<file path="src/rtl/vending_pkg.sv">
// Shared vending-machine types and constants: item numbers, default prices.
package vending_pkg;

    typedef logic [7:0] price_t;
    typedef logic [3:0] item_t;

    localparam item_t ITEM_NONE = 4'd0;
    localparam item_t ITEM1     = 4'd1;
    localparam item_t ITEM2     = 4'd2;
    localparam item_t ITEM3     = 4'd3;
    localparam item_t ITEM4     = 4'd4;

    localparam price_t DEF_PRICE1 = 8'd25;
    localparam price_t DEF_PRICE2 = 8'd50;
    localparam price_t DEF_PRICE3 = 8'd100;
    localparam price_t DEF_PRICE4 = 8'd150;

endpackage

</file>
<file path="src/rtl/price_rom.sv">
// Combinational item-number to unit-price lookup; unknown items cost 0.
module price_rom
    import vending_pkg::*;
#(
    parameter price_t PRICE1 = DEF_PRICE1,
    parameter price_t PRICE2 = DEF_PRICE2,
    parameter price_t PRICE3 = DEF_PRICE3,
    parameter price_t PRICE4 = DEF_PRICE4
) (
    input  item_t  item_i,
    output price_t price_o
);

    always_comb begin
        price_o = '0;
        case (item_i)
            ITEM1:   price_o = PRICE1;
            ITEM2:   price_o = PRICE2;
            ITEM3:   price_o = PRICE3;
            ITEM4:   price_o = PRICE4;
            default: price_o = '0;
        endcase
    end

endmodule

</file>
<file path="src/rtl/choose_commodity.sv">
// Commodity selection: one-hot button decode, registered item number and price.
// Define CHOOSE_HOLD_EN to keep the last selection while no button is pressed.
module choose_commodity
    import vending_pkg::*;
#(
    parameter price_t PRICE1 = DEF_PRICE1,
    parameter price_t PRICE2 = DEF_PRICE2,
    parameter price_t PRICE3 = DEF_PRICE3,
    parameter price_t PRICE4 = DEF_PRICE4
) (
    input  logic       clk,
    input  logic       rst,
    input  logic [3:0] goods,
    output logic [7:0] goods_price,
    output logic [3:0] goods_num
);

    logic   onehot;
    logic   hold;
    item_t  item_d, item_q;
    price_t price_d, price_q;

    // Exactly one bit set; multi-hot and zero both fall out as invalid.
    assign onehot = (goods != 4'd0) && ((goods & (goods - 4'd1)) == 4'd0);

    always_comb begin
        item_d = ITEM_NONE;
        if (onehot) begin
            for (int i = 0; i < 4; i++) begin
                if (goods[i]) item_d = item_t'(i + 1);
            end
        end
    end

    always_comb begin
`ifdef CHOOSE_HOLD_EN
        hold = (goods == 4'd0);
`else
        hold = 1'b0;
`endif
    end

    price_rom #(
        .PRICE1 (PRICE1),
        .PRICE2 (PRICE2),
        .PRICE3 (PRICE3),
        .PRICE4 (PRICE4)
    ) u_price_rom (
        .item_i  (item_d),
        .price_o (price_d)
    );

    always_ff @(posedge clk) begin
        if (!rst) begin
            item_q  <= ITEM_NONE;
            price_q <= '0;
        end else if (!hold) begin
            item_q  <= item_d;
            price_q <= price_d;
        end
    end

    assign goods_num   = item_q;
    assign goods_price = price_q;

endmodule

</file>
<file path="config.mk">
export PLATFORM = ihp-sg13g2
export DESIGN_NAME = choose_commodity
export DESIGN_NICKNAME = d
export VERILOG_FILES = /design/src/rtl/vending_pkg.sv /design/src/rtl/price_rom.sv /design/src/rtl/choose_commodity.sv
export SDC_FILE = /design/constraint.sdc
export NUM_CORES = 1
export LEC_CHECK = 0
export BUFFER_PORTS_ARGS = -buffer_cell sg13g2_buf_2
export CORE_AREA = 20 20 83 86
export CTS_CLUSTER_DIAMETER = 100
export DETAILED_ROUTE_END_ITERATION = 12
export DIE_AREA = 0 0 103 106
export SETUP_SLACK_MARGIN = 0.5
export SKIP_LAST_GASP = 1
export SLEW_MARGIN = 20
export SYNTH_ARGS = -nofsm -noshare
export SYNTH_HDL_FRONTEND = slang
export SYNTH_SLANG_ARGS = --single-unit
</file>
<file path="constraint.sdc">
create_clock -name clk -period 0.8 [get_ports clk]
set_input_delay 0 -clock clk [delete_from_list [all_inputs] [get_ports clk]]
set_output_delay 0 -clock clk [all_outputs]
set_load 0.01 [all_outputs]
</file>
==> key figures <==
Min path
  • Hold path startpoint: goods[0]
  • WHS Endpoint: goods_price[7]
  • Hold Path Class: in2reg
  • Hold Path Depth: 2

CTS
  • Number of H-tree levels: 1
  • Clock root buffer: buf_2
  • Clk buf depth: 2
  • CTS tree: built
  • CTS sink cnt: 10
  • Num CTS Buffers: 3
  • Reg clk slew, reported paths: 0.05 ns

Final layout
  • Commonest non-fill, non-tap cells in the layout: buf_2 (16), dfrbpq_1 (10), tiehi (10)
  • Final Instance Count excl. Fillers: 68
  • Post-layout nets: 76
  • Post-Layout Inst Area: 1270 um2
  • Area of the multi-input gates: 267 um2
  • Share of cells above drive strength 1: 47.1%
  • Syn-to-layout area delta: 70.7%
  • Sequential cell area: 490 um2
  • # fillers: 252
  • Commonest non-fill, non-tap cell in the layout: buf_2
  • Antenna Diode Count: 0
  • Final core occ: 33.7%

Timing
  • Final hold slack: -0.0428 ns
  • Period minus WS final: 0.427 ns
  • RSZ-0062 raised after global routing: true
  • Max-slew violation count: 0
  • Rel. slew slack: 94.7%
  • Setup tns final: 0 ns
  • Setup-failing EPs final: 0
  • Max-fanout violation count: 0
  • Final worst-path cycle share: 53.4%
  • Slew @ Worst Pin: 0.132 ns
  • FMAX: 2340 MHz
  • Final hold vios: 5

Route
  • Wire length per cell: 22.2 um
  • WL Metal2: 812 um
  • DRC viols: 0
  • DR pass1 iterations: 4
  • WL Metal3: 696 um
  • Vias: 308
  • Vias per cell: 4.53
  • 1st-iter DRT viols: 8
  • Final wirelength: 1510 um
  • Metal4 wire len: 0 um
  • Antenna viol nets, final: 0

GRT
  • Largest net degree at the start of global routing: 8
  • Global route overflow: 0
  • Vias in the first global route: 326
  • GRT Overall Usage: 2.08%
  • Initial antenna violation count: 0
  • First-pass GRT wire length: 2230 um

Yosys
  • Area leader, netlist: dfrbpq_1
  • Synth cell types: 17
  • XOR/XNOR Fraction of Synth Area: 7.80%
  • Yosys reg bits: 10
  • Synth top area share: 65.9%
  • Yosys warns: 1
  • Synth area leaders: dfrbpq_1 (66%), xnor2_1 (5.9%), nor3_1 (3.7%), nor4_1 (2.9%), nor4_2 (2.9%)
  • Compound-Gate Fraction of Synth Area: 0%
  • Syn Area/Cell: 22.5 um2
  • Largest family of logic cells by synthesized area: simple AND/OR/NAND/NOR gates
  • Simple-Gate Fraction of Synth Area: 21.0%
  • Register area share after synthesis: 65.9%
  • Cell Area, Synth: 744 um2
  • Syn Inst Count: 33
  • Multiplexer share of the synthesized area: 0%

Die
  • I/O Pins: 18
  • Initial Util: 19.7%
  • Standard-cell rows: 16
  • Tap cells: 0
  • Chip height: 106 um
  • Die W: 103 um
  • Core area: 3770 um2
  • Die ar.: 10900 um2

Setup path
  • Crit-path leading delay family: flip-flops
  • Startpoint types: flop
  • Crit path buffers/inverters: 1
  • CP max stage cell: dfrbpq_1
  • Crit. End Element: output pin
  • CP max FO: 2
  • CP Data Arrival Time: 0.43 ns
  • Largest stage delay, worst path: 0.19 ns
  • Critical Path RT: 0.80 ns
  • WS Path Type: reg2out
  • Worst path cell trace: buf_2

Placement
  • IO Port Bufs: 16
  • Detailed placement HPWL: 1160 um
  • Placed cells: 56
  • Dpl cell area: 943 um2
  • GPL Wtd Cong: 0.529

Job
  • Max_cap viols: 0

Pwr
  • PD cells: 773 nW/um2
  • Leak pwr: 0.164 uW
  • Max VDD drop: 2.24 mV

Run status
  • Outcome: complete, but fails checks
  • Failing checks: hold timing
-- worst max path at each step --
stage | start | endpoint | slack (ns) | depth (start not counted)
after CTS | goods_price[3] | goods_price[0] | 0.36 | 1
after global routing | goods_price[3] | goods_price[0] | 0.33 | 1
final | goods_price[3] | goods_price[0] | 0.37 | 1
after global placement | goods[2] | goods_price[4] | 0.24 | 4
after floorplan | goods[0] | goods_price[4] | 0.41 | 3
after detailed placement | goods[2] | goods_price[4] | 0.23 | 4
-- stage by stage --
step	hold WS (ns)	total power, uW	setup WS, ns
floorplan	0.0586	734	0.406
global placement	0.167	764	0.242
detailed placement	0.171	768	0.232
CTS	-0.0398	962	0.362
global route	-0.0577	1020	0.328
finish	-0.0428	981	0.373
-- timing repair --
item / 4_1_cts / 5_1_grt
pin swaps: 4 / 7
setup endpoints to repair: 20 / 20
endpoints found under the hold margin: 2 / 5
setup buffers: 4 / 5
resized for setup: 14 / 7
-- Yosys cell counts --
master,instances
nor4_1,2
nor3_2,1
and3_1,1
inv_1,2
nor4_2,1
xor2_1,1
and4_2,1
nor3_1,3
dfrbpq_1,10
xnor2_1,3
buf_1,2
or2_1,1
nor2_1,1
tiehi,1
nand2b_2,1
nand2b_1,1
tielo,1
-- routing by layer --
layer	track usage, %	vias up	share of wire (%)
Metal5	0	-	0
Metal4	0	0	0
Metal3	3.09	0	46
Metal2	5.61	132	54
Metal1	-	176	-
-- kinds of logic after synthesis --
family | count (synthesis)
and+or+nand+nor | 13
DFF | 10
buffers and inverters | 4
xor gates and xnor gates | 4
other | 2
-- area by class of cell --
type                            instances  share of cell area [%]
Clock buffer                            3                    2.14
Multi-Input combinational cell         17                    21.0
Inverter                                2                   0.857
Tie cell                               11                    6.29
Timing Repair Buffer                   25                    31.1
Sequential cell                        10                    38.6
-- where the power goes --
part	internal [uW]	switching (uW)
combinational	75.3	48.4
sequential	689	1.68
clock	74.3	92.0
total	839	142
-- flip-flops by register name, indices dropped and copies added (netlist names) --
name,count
goods_num,3
goods_price,7
No activity file was read; power rests on OpenSTA's default activity.
